**config.mk**
```make
export PLATFORM = ihp-sg13g2
export DESIGN_NAME = pwm_period_latch
export DESIGN_NICKNAME = d
export VERILOG_FILES = /design/src/rtl/pwm_period_latch_pkg.sv /design/src/rtl/pwm_deadtime.sv /design/src/rtl/pwm_period_latch.sv
export SDC_FILE = /design/constraint.sdc
export NUM_CORES = 1
export LEC_CHECK = 0
export ABC_CLOCK_PERIOD_IN_PS = 1800
export BUFFER_PORTS_ARGS = -buffer_cell sg13g2_buf_1
export CORE_ASPECT_RATIO = 1.75
export CORE_UTILIZATION = 55
export CTS_CLUSTER_DIAMETER = 150
export DETAILED_ROUTE_END_ITERATION = 10
export PLACE_DENSITY = 0.79
export SYNTH_ARGS = -nofsm -noshare
export SYNTH_HDL_FRONTEND = slang
export SYNTH_SLANG_ARGS = --single-unit
export TNS_END_PERCENT = 10
```
**constraint.sdc**
```tcl
create_clock -name clk -period 1.8 [get_ports clk]
set_input_delay 0.36 -clock clk [delete_from_list [all_inputs] [get_ports clk]]
set_output_delay 0.36 -clock clk [all_outputs]
set_load 0.03 [all_outputs]
```
**src/rtl/pwm_period_latch_pkg.sv**
```systemverilog
// Shared definitions for the PWM period/latch stage and the on-time stage it feeds.
// Holds the FSM state encoding and the default counter widths.
package pwm_period_latch_pkg;

  localparam int CNT_W_DEFAULT = 21;
  localparam int DT_W_DEFAULT  = 8;

  typedef enum logic [1:0] {
    ST_IDLE = 2'd0,
    ST_ON   = 2'd1,
    ST_OFF  = 2'd2
  } state_e;

endpackage

```
**src/rtl/pwm_deadtime.sv**
```systemverilog
// Dead-time generator: turns the PWM latch into complementary pwm_h/pwm_l with a
// programmable both-low gap after every latch edge. Fed with next-state latch/run values.
module pwm_deadtime
  import pwm_period_latch_pkg::*;
#(
  parameter int DT_W = DT_W_DEFAULT
) (
  input  logic            clk,
  input  logic            rst_n,
  input  logic            run_i,
  input  logic            latch_i,
  input  logic [DT_W-1:0] dead_time_i,
  output logic            pwm_h_o,
  output logic            pwm_l_o
);

  logic            lat_q;
  logic [DT_W-1:0] cnt_q, cnt_d;
  logic            pwm_h_d, pwm_l_d;

  // cnt_d is the number of cycles the latch has already held its new value; it
  // saturates so a long-stable latch never wraps back under dead_time.
  always_comb begin
    if (latch_i != lat_q) begin
      cnt_d = '0;
    end else if (cnt_q == '1) begin
      cnt_d = cnt_q;
    end else begin
      cnt_d = cnt_q + DT_W'(1);
    end
    pwm_h_d = run_i &&  latch_i && (cnt_d >= dead_time_i);
    pwm_l_d = run_i && !latch_i && (cnt_d >= dead_time_i);
  end

  always_ff @(posedge clk or negedge rst_n) begin
    if (!rst_n) begin
      lat_q   <= 1'b0;
      cnt_q   <= '1;
      pwm_h_o <= 1'b0;
      pwm_l_o <= 1'b0;
    end else begin
      lat_q   <= latch_i;
      cnt_q   <= cnt_d;
      pwm_h_o <= pwm_h_d;
      pwm_l_o <= pwm_l_d;
    end
  end

endmodule

```
**src/rtl/pwm_period_latch.sv**
```systemverilog
// Period timer, IDLE/ON/OFF FSM and SR latch for the high-side PWM output.
// Define PWM_DEADTIME_EN to add the complementary low-side output with dead time.
module pwm_period_latch
  import pwm_period_latch_pkg::*;
#(
  parameter int CNT_W = CNT_W_DEFAULT,
  parameter int DT_W  = DT_W_DEFAULT
) (
  input  logic             clk,
  input  logic             rst_n,
  input  logic             en,
  input  logic [CNT_W-1:0] period_time,
  input  logic [CNT_W-1:0] max_on_time,
  input  logic [DT_W-1:0]  dead_time,
  input  logic             reset_pwm,
  output logic             set,
  output logic             pwm_h,
  output logic             pwm_l,
  output logic             fault_maxduty
);

  state_e           state_q, state_d;
  logic [CNT_W-1:0] pcnt_q, pcnt_d;
  logic [CNT_W-1:0] ocnt_q, ocnt_d;
  logic [CNT_W-1:0] period_q, period_d;
  logic             set_d, fault_d, latch_d;
  logic [CNT_W-1:0] period_eff;
  logic             wrap, max_hit;

  assign period_eff = (period_time < CNT_W'(2)) ? CNT_W'(2) : period_time;
  assign wrap       = (pcnt_q == period_q - CNT_W'(1));
  assign max_hit    = (max_on_time != '0) && (ocnt_q == max_on_time - CNT_W'(1));

  // NOTE: every always_comb output gets a default first so no path can infer a latch.
  always_comb begin
    state_d  = state_q;
    pcnt_d   = pcnt_q;
    ocnt_d   = ocnt_q;
    period_d = period_q;
    set_d    = 1'b0;
    fault_d  = 1'b0;
    if (!en) begin
      state_d = ST_IDLE;
      pcnt_d  = '0;
      ocnt_d  = '0;
    end else begin
      unique case (state_q)
        ST_IDLE: begin
          state_d  = ST_ON;
          pcnt_d   = '0;
          ocnt_d   = '0;
          period_d = period_eff;
          set_d    = 1'b1;
        end
        ST_ON: begin
          // A period start outranks both termination causes: the pulse simply restarts.
          if (wrap) begin
            pcnt_d   = '0;
            ocnt_d   = '0;
            period_d = period_eff;
            set_d    = 1'b1;
          end else begin
            pcnt_d = pcnt_q + CNT_W'(1);
            ocnt_d = ocnt_q + CNT_W'(1);
            if (max_hit) begin
              state_d = ST_OFF;
              fault_d = 1'b1;
            end else if (reset_pwm) begin
              state_d = ST_OFF;
            end
          end
        end
        ST_OFF: begin
          if (wrap) begin
            state_d  = ST_ON;
            pcnt_d   = '0;
            ocnt_d   = '0;
            period_d = period_eff;
            set_d    = 1'b1;
          end else begin
            pcnt_d = pcnt_q + CNT_W'(1);
          end
        end
        default: state_d = ST_IDLE;
      endcase
    end
    latch_d = (state_d == ST_ON);
  end

  // NOTE: sequential state uses non-blocking assignments only; all comb results above
  // are consumed here in one clocked step.
  always_ff @(posedge clk or negedge rst_n) begin
    if (!rst_n) begin
      state_q       <= ST_IDLE;
      pcnt_q        <= '0;
      ocnt_q        <= '0;
      period_q      <= CNT_W'(2);
      set           <= 1'b0;
      fault_maxduty <= 1'b0;
    end else begin
      state_q       <= state_d;
      pcnt_q        <= pcnt_d;
      ocnt_q        <= ocnt_d;
      period_q      <= period_d;
      set           <= set_d;
      fault_maxduty <= fault_d;
    end
  end

`ifdef PWM_DEADTIME_EN
  logic run_d;
  assign run_d = (state_d != ST_IDLE);

  pwm_deadtime #(
    .DT_W (DT_W)
  ) u_deadtime (
    .clk         (clk),
    .rst_n       (rst_n),
    .run_i       (run_d),
    .latch_i     (latch_d),
    .dead_time_i (dead_time),
    .pwm_h_o     (pwm_h),
    .pwm_l_o     (pwm_l)
  );
`else
  logic latch_q;
  logic unused_dt;

  always_ff @(posedge clk or negedge rst_n) begin
    if (!rst_n) begin
      latch_q <= 1'b0;
    end else begin
      latch_q <= latch_d;
    end
  end

  assign pwm_h     = latch_q;
  assign pwm_l     = 1'b0;
  assign unused_dt = ^dead_time;
`endif

endmodule

```
======== Yosys cells after proc, flatten, opt, wreduce, memory -nomap -nowiden ========
Cells that the tools add are included.
W data, S select, Z words.
word-level totals
  bits in registers ....................... 68
  output and inout port bits .............. 4
cells by class
  add/subtract/negate cells ............... 4
  order comparisons ....................... 1
  equality and inequality tests ........... 9
  muxes and demuxes ....................... 23
  reduce and logical (&&, ||, !) cells .... 7
operators with widths
  operator                 number
  $mux W21                 7
  $pmux W21 S2             2
  $pmux W21 S3             1
  $add A21 B1 Y21 const B  2
  $eq A21 B21 Y1           2
  $sub A21 B1 Y21 const B  2
  $lt A21 B2 Y1 const B    1
  $reduce_bool A21 Y1      1
  $mux W2                  5
  $mux W1                  6
  $pmux W2 S3              1
  $eq A2 B1 Y1 const B     2
  $ne A4 B1 Y1 const B     1
  $ne A3 B2 Y1 const B     1
  $ne A3 B3 Y1 const B     1
  $reduce_and A3 Y1        1
  $eq A2 B2 Y1 const B     1
  $logic_not A2 Y1         1
  $ne A2 B1 Y1 const B     1
  $pmux W1 S2              1
  $reduce_and A2 Y1        1
  $reduce_bool A2 Y1       1
  $reduce_or A2 Y1         1
  $logic_and A1 B1 Y1      1

======== Depth between registers and ports, before layout ========
Gate-level depths: netlist (run 1).
  depth after elaboration ................. 8
  gate-level depth with buffers ........... 12

======== Least setup slack after synthesis (run 1) ========
No wires, ideal clock.
  kind .................................... register -> register
  from .................................... register period_q[6]
  to ...................................... register period_q[8]
  library setup time ...................... 118 ps
  arrival ................................. 1,641 ps
  data required time ...................... 1,682 ps
  slack ................................... 41 ps
  stages on the path, launching flop included .. 12
  buffers on the path ..................... 3
  cell sequence ........................... dfrbpq_1 -> buf_8 -> or4_2 -> or4_2 -> nor3_2 -> nand2_2 -> a221oi_1 -> nand4_1 -> and3_1 -> buf_8 -> buf_16 -> mux2_1
on the way
  cells in the longest elaborated chain, start to end .. 4
RTL lines
  element                             RTL line                 text
  start, declared                     pwm_period_latch.sv:25   logic [CNT_W-1:0] period_q, period_d;
  start signal, assigned              pwm_period_latch.sv:104  period_q <= period_d;
  $sub A21 B1 Y21                     pwm_period_latch.sv:31   assign wrap = (pcnt_q == period_q - CNT_W'(1));
  $eq A21 B21 Y1                      pwm_period_latch.sv:31
  $ne A2 B1 Y1 (no source line)       n/a
  $reduce_and A3 Y1 (no source line)  n/a
No other way between the ends.
A chain may end at the register's enable or synchronous reset.

======== Worst setup path after layout (run 1) ========
  from .................................... register period_q[6]
  to ...................................... register period_q[19]
Same word-level chain as after synthesis.

==> results of run 1 <==
registers in the layout, indices dropped and copies added, names as in the netlist:
name and flops:
fault_maxduty 1, ocnt_q 21, pcnt_q 21, period_q 21, pwm_h 1, set 1
state_q 1
metrics by stage:
step | area [sq um] | hold WS (ps) | setup WS [ps] | power [mW]
2_1_floorplan | 9200 | 288 | 40.7 | 2.56
3_3_place_gp | 9920 | 302 | -71.9 | 2.69
3_5_place_dp | 9930 | 308 | -159 | 2.73
4_1_cts | 10800 | 250 | -94.5 | 4.66
5_1_grt | 10900 | 251 | -242 | 4.79
6_report | 10900 | 270 | -146 | 4.64
synth_stat cells (2+ instances only):
cell        n
nand3_1   101
dfrbpq_1   67
nor2_1     56
buf_1      44
nand4_1    44
nand2_1    38
inv_1      37
mux2_1     25
nor4_1     22
xnor2_1    22
xor2_1     20
nor2b_1    16
and2_1     15
nor3_1     15
a21oi_1    14
a22oi_1    11
a221oi_1   10
o21ai_1     9
or2_1       9
buf_2       8
nand3b_1    8
and3_1      7
nand2b_1    7
a21o_1      6
and4_1      6
buf_4       6
buf_8       4
or4_2       4
or4_1       3
buf_16      2
mux2_2      2
nor3_2      2
nor4_2      2
or3_1       2
logic make-up after synthesis:
logic type                Yosys count  share of synthesized area, %
and+or+nand+nor                   359                          36.9
buffers and inverters             101                          9.41
DFF                                67                          35.7
AOI/OAI and AO/OA                  50                          5.97
xor gates and xnor gates           42                          6.63
muxes                              27                          5.37
other                               1                        0.0789
area by class of cell:
class / instances / share of cell area (%)
sequential: 67 / 30.2
multi-input combinational: 478 / 46.9
clock inverter: 13 / 0.651
inverter: 37 / 1.85
timing repair buffer: 170 / 13.4
tie: 1 / 0.0668
clock buffer: 17 / 6.89
what timing repair did:
item,CTS,global route
gates cloned,0,0
pin swaps,4,7
resized for setup,17,2
hold buffers,0,0
endpoints found under the hold margin,0,0
endpoints found under the setup margin,67,67
setup buffers,2,2
where the power goes:
group | internal (mW) | switching, mW | total, mW
combinational | 0.259 | 0.287 | 0.545
clock | 1.35 | 0.545 | 1.89
sequential | 2.14 | 0.0537 | 2.20
total | 3.75 | 0.885 | 4.64
worst register-to-register path: stages (launching register included):
cell      delay [ps]
dfrbpq_2         190
or4_2            280
or4_2            240
nor3_2           120
nand2_2           70
a221oi_1         160
buf_2            130
buf_1             80
nand4_1          120
and3_2           180
buf_8            110
mux2_1           140
routing by layer:
metal | vias to the layer above | wire length, microns | track usage [%]
Metal1 | 2604 | - | -
Metal2 | 2351 | 11200 | 30.2
Metal3 | 282 | 6650 | 11.5
Metal4 | 0 | 1580 | 0.615
Metal5 | - | 0 | 0
cells in the final DEF, fill, tap and decap left out, types with 10 or more instances in the layout:
master	netlist	final
nand3_1	101	101
nor2_1	56	56
buf_2	8	15
buf_16	2	16
xnor2_1	22	22
xor2_1	20	20
buf_1	44	138
a221oi_1	10	10
nor4_1	22	19
mux2_1	25	25
nor2b_1	16	16
a21oi_1	14	12
nor3_1	15	14
dfrbpq_1	67	64
nand2_1	38	37
and2_1	15	15
inv_1	37	50
a22oi_1	11	11
nand4_1	44	44
how the worst max path moves through the flow:
stage | from | endpoint | slack [ps] | cells after the start
CTS | period_q[6] | pcnt_q[5] | -90 | 11
global route | period_q[6] | period_q[19] | -240 | 11
finish | period_q[6] | period_q[19] | -150 | 11
global placement | period_q[7] | period_q[5] | -70 | 10
detailed placement | period_q[7] | pcnt_q[6] | -160 | 11
floorplan | period_q[6] | period_q[8] | 40 | 11
==> run_results.csv, run 1 <==
group,metric,value,unit
clock_tree,cts.sinks,67,
finish,drive_above_1_share,9.20,%
synthesis,ys.flop_type,"dfrbpq_1",
sta,fin_crit,1950,ps
critical_path,cp-start-kind,"register",
sta,drv_slew,0,
die,die_x,133,microns
grt,gr-total-overflow,0,
finish,multiInputGateArea,5100,sq um
detailed_routing,dr.pass1.iters,5,
critical_path,path_cells,"or4_2, or4_2, nor3_2, nand2_2, a221oi_1, buf_2, buf_1, nand4_1, and3_2, buf_8, mux2_1",
die,rows,44,
synthesis,synth_fp_nets,701,
pwr,p_per_area,426,nW/um^2
critical_path,crit_top_cell,"or4_2",
detailed_routing,num_vias,5237,
place,dp_hpwl,15.2,mm
detailed_routing,first_iter_violations,554,
clock_tree,clk_pin_slew,30,ps
critical_path,crit_fanout,8,
die,start_util,56.8,%
finish,nFillCells,786,
critical_path,slowest_stage,"or4_2",
flow_run,drv_cap,0,
critical_path,cp_top_family,"simple AND/OR/NAND/NOR gates",
finish,final-instance-count-excl-fill,783,
die,dieArea,27400,sq um
place,place.gp.congestion,0.516,
detailed_routing,ant_nets,0,
synthesis,ys_types,37,
sta,hold_violations,0,
die,core,16200,sq um
critical_path,rr_worst_depth,11,
sta,tns,-5050,ps
finish,register_area,3290,sq um
finish,nNetsFinal,826,
critical_path,regToRegEndpoint,"period_q[19]",
clock_tree,htreeDepth,4,
critical_path,cp_data_required_time,1970,ps
synthesis,synth_warnings,1,
synthesis,synth_top_area_cell,"dfrbpq_1",
sta,skew,13.5,ps
grt,grt_pass1_wl,30.9,mm
place,port_buffers,48,
finish,final_core_utilization,67.1,%
sta,setup_viol,60,
outcome,status,"finished, violations left",
sta,tightestPinTransition,321,ps
synthesis,netlist_instances,647,
detailed_routing,drc,0,
finish,diodes,0,
synthesis,netlist_area,9200,sq um
detailed_routing,vias_per_cell,6.69,
sta,fmax,514,MHz
clock_tree,cts-buffers-inserted,17,
critical_path,rrSetupSlack,-150,ps
die,taps,0,
place,dp.cells,749,
clock_tree,clockBufferDepth,2,
grt,grt_max_degree,17,
die,num_io_pins,58,
critical_path,cp_num_buf_inv,3,
detailed_routing,wl,19.4,mm
sta,rsz0062_at_grt,"true",
sta,min_period_over_period,108,%
sta,max-slew-margin-rel,87.2,%
min_path,hold_depth,2,
synthesis,syn_avg_cell_area,14.2,sq um
synthesis,ys_ff_latch,67,
grt,first_global_vias,4758,
clock_tree,clockRootBuffer,"buf_8",
grt,grt_antenna_before_repair,0,
synthesis,seq_area_frac_synth,35.7,%
outcome,failed_checks,"fanout limit, setup timing",
min_path,hold_path.startpoint,"period_time[20]",
sta,drv_fanout,1,
pwr,max-vdd-ir-drop,4880,uV
critical_path,cp-end-kind,"register",
critical_path,critical_path_class,"reg -> reg",
die,die_h,206,microns
critical_path,slowest_delay,280,ps
min_path,hp-class,"in -> reg",
critical_path,arrival,2120,ps
critical_path,worstReg2RegStart,"period_q[6]",
synthesis,yosys.area.top_type_share,35.7,%
synthesis,synth_area_leaders,"dfrbpq_1, nand3_1, nand4_1",
min_path,hold-path-endpoint,"period_q[20]",
clock_tree,clk_latency,300,ps
grt,grt.total_usage,9.97,%
clock_tree,cts_tree,"built",
pwr,p_leak,401,nW
finish,area_growth,18.2,%
sta,fin_ws,-146,ps
detailed_routing,avgRoutedWirePerCell,24.8,microns
No activity file was read; power rests on OpenSTA's default activity.
==> run 2: changes to the inputs <==
CTS_CLUSTER_DIAMETER = not set   (was 150)
PLACE_DENSITY = 0.81   (was 0.79)
==> run 2 against run 1 <==
Against the previous run:
- the flow still finishes with violations (fanout limit, setup timing)
- worst setup slack better by 84 ps
- flip-flop and latch count unchanged
- register-to-register slack better by 80 ps
- hold slack worse by 6.9 ps
- clock skew down 8.8 ps
- via count down 0.50%
- total power up 0.11%
- critical path depth up 1
- wire length down 1.5%
- die area unchanged
- final area up 0.33%
- critical path type unchanged
==> run_results.csv, run 2 (same netlist as run 1, synthesis figures left out) <==
group,metric,value,unit
outcome,status,"finished, violations left",
outcome,failed_checks,"fanout limit, setup timing",
place,port_buffers,48,
sta,hold_violations,0,
finish,final-instance-count-excl-fill,780,
detailed_routing,vias_per_cell,6.68,
finish,layout_commonest_cell,"buf_1",
critical_path,critical_path_class,"reg -> reg",
grt,grt_antenna_before_repair,0,
sta,fmax,537,MHz
detailed_routing,avgRoutedWirePerCell,24.5,microns
sta,min_period_over_period,103,%
die,rows,44,
sta,fin_ws,-62.0,ps
die,dieArea,27400,sq um
sta,rsz0062_at_grt,"true",
critical_path,slowest_stage,"or4_2",
critical_path,path_cells,"or4_2, or4_2, nor3_2, nand2_2, a221oi_1, buf_2, nand3_1, buf_4, buf_4, buf_1, nand3b_1, nand3_1",
clock_tree,htreeDepth,4,
place,dp.cells,739,
sta,skew,4.76,ps
pwr,p_leak,402,nW
sta,drv_slew,0,
die,num_io_pins,58,
grt,first_global_vias,4697,
sta,max-slew-margin-rel,85.6,%
critical_path,cp-start-kind,"register",
critical_path,crit_fanout,8,
die,core,16200,sq um
place,place.gp.congestion,0.523,
clock_tree,cts.sinks,67,
detailed_routing,wl,19.1,mm
sta,fin_crit,1860,ps
die,start_util,56.8,%
die,die_x,133,microns
critical_path,arrival,2030,ps
clock_tree,clockRootBuffer,"buf_8",
detailed_routing,num_vias,5211,
die,die_h,206,microns
finish,drive_above_1_share,10.4,%
critical_path,slowest_delay,250,ps
clock_tree,clockBufferDepth,2,
flow_run,drv_cap,0,
detailed_routing,ant_nets,0,
finish,nNetsFinal,823,
grt,grt_pass1_wl,30.5,mm
sta,drv_fanout,1,
grt,grt.total_usage,9.87,%
critical_path,cp_data_required_time,1970,ps
finish,area_growth,18.6,%
die,taps,0,
detailed_routing,first_iter_violations,515,
clock_tree,cts_tree,"built",
min_path,hp-class,"in -> reg",
pwr,max-vdd-ir-drop,6770,uV
grt,grt_max_degree,17,
clock_tree,clk_pin_slew,30,ps
finish,layout_common_cells,"buf_1, nand3_1, dfrbpq_1, nor2_1, inv_1",
finish,diodes,0,
detailed_routing,drc,0,
clock_tree,cts-buffers-inserted,17,
sta,setup_viol,29,
place,dp_hpwl,15.2,mm
sta,fin_hold_ws,263,ps
finish,multiInputGateArea,5110,sq um
finish,reg_top3,"ocnt_q: 21 flops, pcnt_q: 21 flops, period_q: 21 flops",
detailed_routing,dr.pass1.iters,4,
pwr,p_per_area,426,nW/um^2
sta,tightestPinTransition,362,ps
critical_path,cp-end-kind,"register",
grt,gr-total-overflow,0,
finish,nFillCells,788,
clock_tree,clk_latency,300,ps
finish,register_area,3290,sq um
==> run 2: metrics by stage <==
stage / setup slack, ps / instance area (sq um) / TNS [ps] / util, % / power (mW)
6_report: -62.0 / 10900 / -755 / 67.3 / 4.64
5_1_grt: -131 / 10900 / -4700 / 67.3 / 4.79
4_1_cts: -74.4 / 10700 / -1450 / 66.3 / 4.64
3_5_place_dp: -69.5 / 9840 / -1410 / 60.7 / 2.72
3_3_place_gp: -54.0 / 9840 / -531 / 60.7 / 2.69
2_1_floorplan: 40.7 / 9200 / 0 / - / 2.56
==> run 2: power by group <==
group / total, mW / switching, mW / internal (mW)
Combinational: 0.543 / 0.286 / 0.257
Sequential: 2.20 / 0.0534 / 2.14
Clock: 1.90 / 0.551 / 1.35
Total: 4.64 / 0.890 / 3.75
==> run 2: final cells by class <==
type                            count  area share (%)
Multi-Input combinational cell    478            46.8
Sequential cell                    67            30.2
Timing Repair Buffer              167            13.6
Clock buffer                       17            6.87
Inverter                           37            1.85
Clock inverter                     13           0.649
Tie cell                            1          0.0665
==> run 2: routing by layer <==
metal	vias up	track usage, %	wire length [microns]
Metal3	298	11.2	6600
Metal5	-	0	0
Metal4	2	0.956	1910
Metal1	2592	-	-
Metal2	2319	29.8	10600
==> run 2: what timing repair did <==
action	4_1_cts	5_1_grt
resized for setup	9	18
hold buffers	0	0
setup buffers	4	7
pin swaps	6	13
endpoints found under the setup margin	58	65
==> run 2: worst paths after layout <==
kind,slack (ps),startpoint,cells after the start,end
max,-60,period_q[6],12,ocnt_q[1]
min,260,period_time[14],2,period_q[14]
max reg2reg,-60,period_q[6],12,ocnt_q[1]
min reg2reg,320,pwm_h,1,pwm_h
max in group asynchronous,1010,rst_n,3,pcnt_q[11]
min in group asynchronous,400,rst_n,1,pcnt_q[4]
==> run 2: worst max-delay path, delay by kind of cell (launching register included) <==
kind / cells / cell delay [ps]
AO/OA/AOI/OAI: 1 / 160
buffers and inverters: 4 / 450
flip-flops: 1 / 180
AND/OR/NAND/NOR: 7 / 950
==> run 3: changes to the inputs <==
ABC_CLOCK_PERIOD_IN_PS = 2300   (was 1800)
PLACE_DENSITY = 0.78   (was 0.81)
clock period = 2.3 ns   (was 1.8 ns; I/O delays follow)
==> run 3 against run 2 <==
Against the previous run:
- the run ends with fanout limit unresolved
- fmax decreased by 13%
- critical path depth shrank 3
- total power down 23%
- sequential power shrank 21%
- final cell count fell by 8.6%
- register-to-register slack better by 220 ps
- final area decreased by 7.4%
- first-iteration DRC count decreased by 29%
==> run_results.csv, run 3 (same netlist as run 1, synthesis figures left out) <==
group,metric,value,unit
grt,grt.total_usage,9.31,%
grt,grt_use_metal4,0.444,%
die,rows,44,
detailed_routing,avgRoutedWirePerCell,25.6,microns
finish,layout_commonest_cell,"nand3_1",
critical_path,rr_worst_depth,9,
grt,first_global_vias,4492,
sta,max-slew-margin-rel,86.3,%
detailed_routing,ant_nets,0,
die,core,16200,sq um
die,taps,0,
sta,fin_ws,161,ps
clock_tree,clockBufferDepth,2,
pwr,switching_share,18.9,%
place,port_buffers,48,
clock_tree,cts.sinks,67,
finish,reg_top3,"ocnt_q: 21 flops, pcnt_q: 21 flops, period_q: 21 flops",
critical_path,critical_path_class,"reg -> reg",
pwr,p_leak,442,nW
critical_path,regToRegEndpoint,"ocnt_q[19]",
place,dpl_cell_area,9270,sq um
finish,nFillCells,822,
critical_path,cp-start-kind,"register",
outcome,status,"finished, violations left",
pwr,p_int,2.90,mW
sta,fin_hold_ws,332,ps
pwr,max-vdd-ir-drop,5680,uV
critical_path,worstReg2RegStart,"period_q[6]",
detailed_routing,first_iter_violations,365,
place,dp_hpwl,14.5,mm
grt,grt_max_degree,17,
sta,fmax,467,MHz
place,place_worst_setup_slack,98.8,ps
detailed_routing,num_vias,4968,
min_path,hp-class,"reg -> reg",
critical_path,cp_data_required_time,2460,ps
die,dieArea,27400,sq um
grt,groute.layer.metal3.usage,10.9,%
grt,grt_antenna_before_repair,0,
finish,nNetsFinal,756,
sta,min_period_over_period,93.0,%
detailed_routing,dr.pass1.iters,4,
detailed_routing,vias_per_cell,6.97,
min_path,hold_depth,2,
min_path,hold_path.startpoint,"ocnt_q[3]",
clock_tree,cts-buffers-inserted,17,
pwr,comb_power_share,9.7,%
sta,drv_fanout,1,
pwr,seqPwrFrac,48.8,%
sta,tightestPinTransition,344,ps
sta,tns,0,ps
place,dp.cells,682,
pwr,netSwitchingPower,0.674,mW
finish,diodes,0,
pwr,p_clk_share,41.6,%
grt,busiest_layer,"Metal2",
critical_path,crit_fanout,7,
grt,use_metal2,28.1,%
finish,area_growth,9.84,%
min_path,hold-path-endpoint,"ocnt_q[3]",
finish,design_area,10100,sq um
critical_path,cp-end-kind,"register",
flow_run,drv_cap,0,
detailed_routing,drc,0,
grt,grt_pass1_wl,28.8,mm
die,num_io_pins,58,
sta,hold_violations,0,
finish,layout_common_cells,"nand3_1, buf_1, dfrbpq_1, nor2_1, inv_1",
sta,drv_slew,0,
die,die_x,133,microns
die,die_h,206,microns
clock_tree,clockRootBuffer,"buf_8",
critical_path,rrSetupSlack,160,ps
place,place.gp.congestion,0.521,
sta,setup_viol,0,
finish,final_core_utilization,62.3,%
sta,rsz0062_at_grt,"true",
grt,gr-total-overflow,0,
finish,final-instance-count-excl-fill,713,
die,start_util,56.8,%
sta,fin_crit,2140,ps
pwr,p_per_area,353,nW/um^2
clock_tree,clk_pin_slew,30,ps
sta,skew,4.00,ps
clock_tree,clk_latency,290,ps
outcome,failed_checks,"fanout limit",
pwr,p_total,3.57,mW
critical_path,arrival,2300,ps
clock_tree,htreeDepth,4,
finish,drive_above_1_share,5.47,%
clock_tree,cts_tree,"built",
detailed_routing,wl,18.2,mm
## run 3: changes by cell type in the layout (fill, tap and decap cells not counted), moves of 3 or more
cell,delta
buf_1,-38
buf_2,-9
buf_4,-10
buf_8,-10
dfrbpq_1,+4
dfrbpq_2,-4
nor4_1,+3
nor4_2,-3
## run 3: worst max path at each step
| stage | start | endpoint | slack [ps] | cells after the start |
|---|---|---|---|---|
| 4_1_cts | period_q[4] | pcnt_q[6] | 50 | 10 |
| 3_3_place_gp | max_on_time[7] | state_q[1] | 140 | 9 |
| 3_5_place_dp | period_q[4] | pcnt_q[6] | 100 | 10 |
| 2_1_floorplan | max_on_time[0] | state_q[1] | 470 | 10 |
| 5_1_grt | period_q[2] | ocnt_q[19] | -40 | 10 |
| 6_report | period_q[6] | ocnt_q[19] | 160 | 9 |
## run 3: power by group through the flow
stage                     Combinational, mW  Sequential (mW)  Clock [mW]
after floorplan                       0.277             1.73           0
after global placement                0.319             1.75           0
after detailed placement              0.336             1.75           0
after CTS                             0.341             1.74        1.50
after global routing                  0.373             1.75        1.55
final                                 0.345             1.74        1.48
## run 3: cell type report
class | count | area (sq um) | area share [%]
Clock inverter | 13 | 70.8 | 0.700
Tie cell | 1 | 7.26 | 0.0718
Multi-Input combinational cell | 478 | 5050 | 50.0
Timing Repair Buffer | 100 | 746 | 7.38
Sequential cell | 67 | 3280 | 32.5
Inverter | 37 | 201 | 1.99
Clock buffer | 17 | 749 | 7.42
## run 3: worst max-delay path, cell delays in order (launching register included)
cell      delay, ps
dfrbpq_1        230
or4_2           300
or4_2           250
nor3_2          120
nand2_2          70
a221oi_1        290
nand4_1         380
buf_2           210
nand3_1          60
nand3_1          90
## run 3: layer usage
| layer | vias to the layer above | part of all wire (%) | routed length (microns) |
|---|---|---|---|
| Metal5 | - | 0.099 | 18 |
| Metal4 | 3 | 7.7 | 1400 |
| Metal3 | 225 | 35 | 6440 |
| Metal2 | 2272 | 57 | 10400 |
| Metal1 | 2468 | - | - |
## run 3: what timing repair did
action | in CTS | in global routing
gates resized for setup | 0 | 2
hold buffers | 0 | 0
setup buffers | 0 | 1
endpoints found under the setup margin | 0 | 55
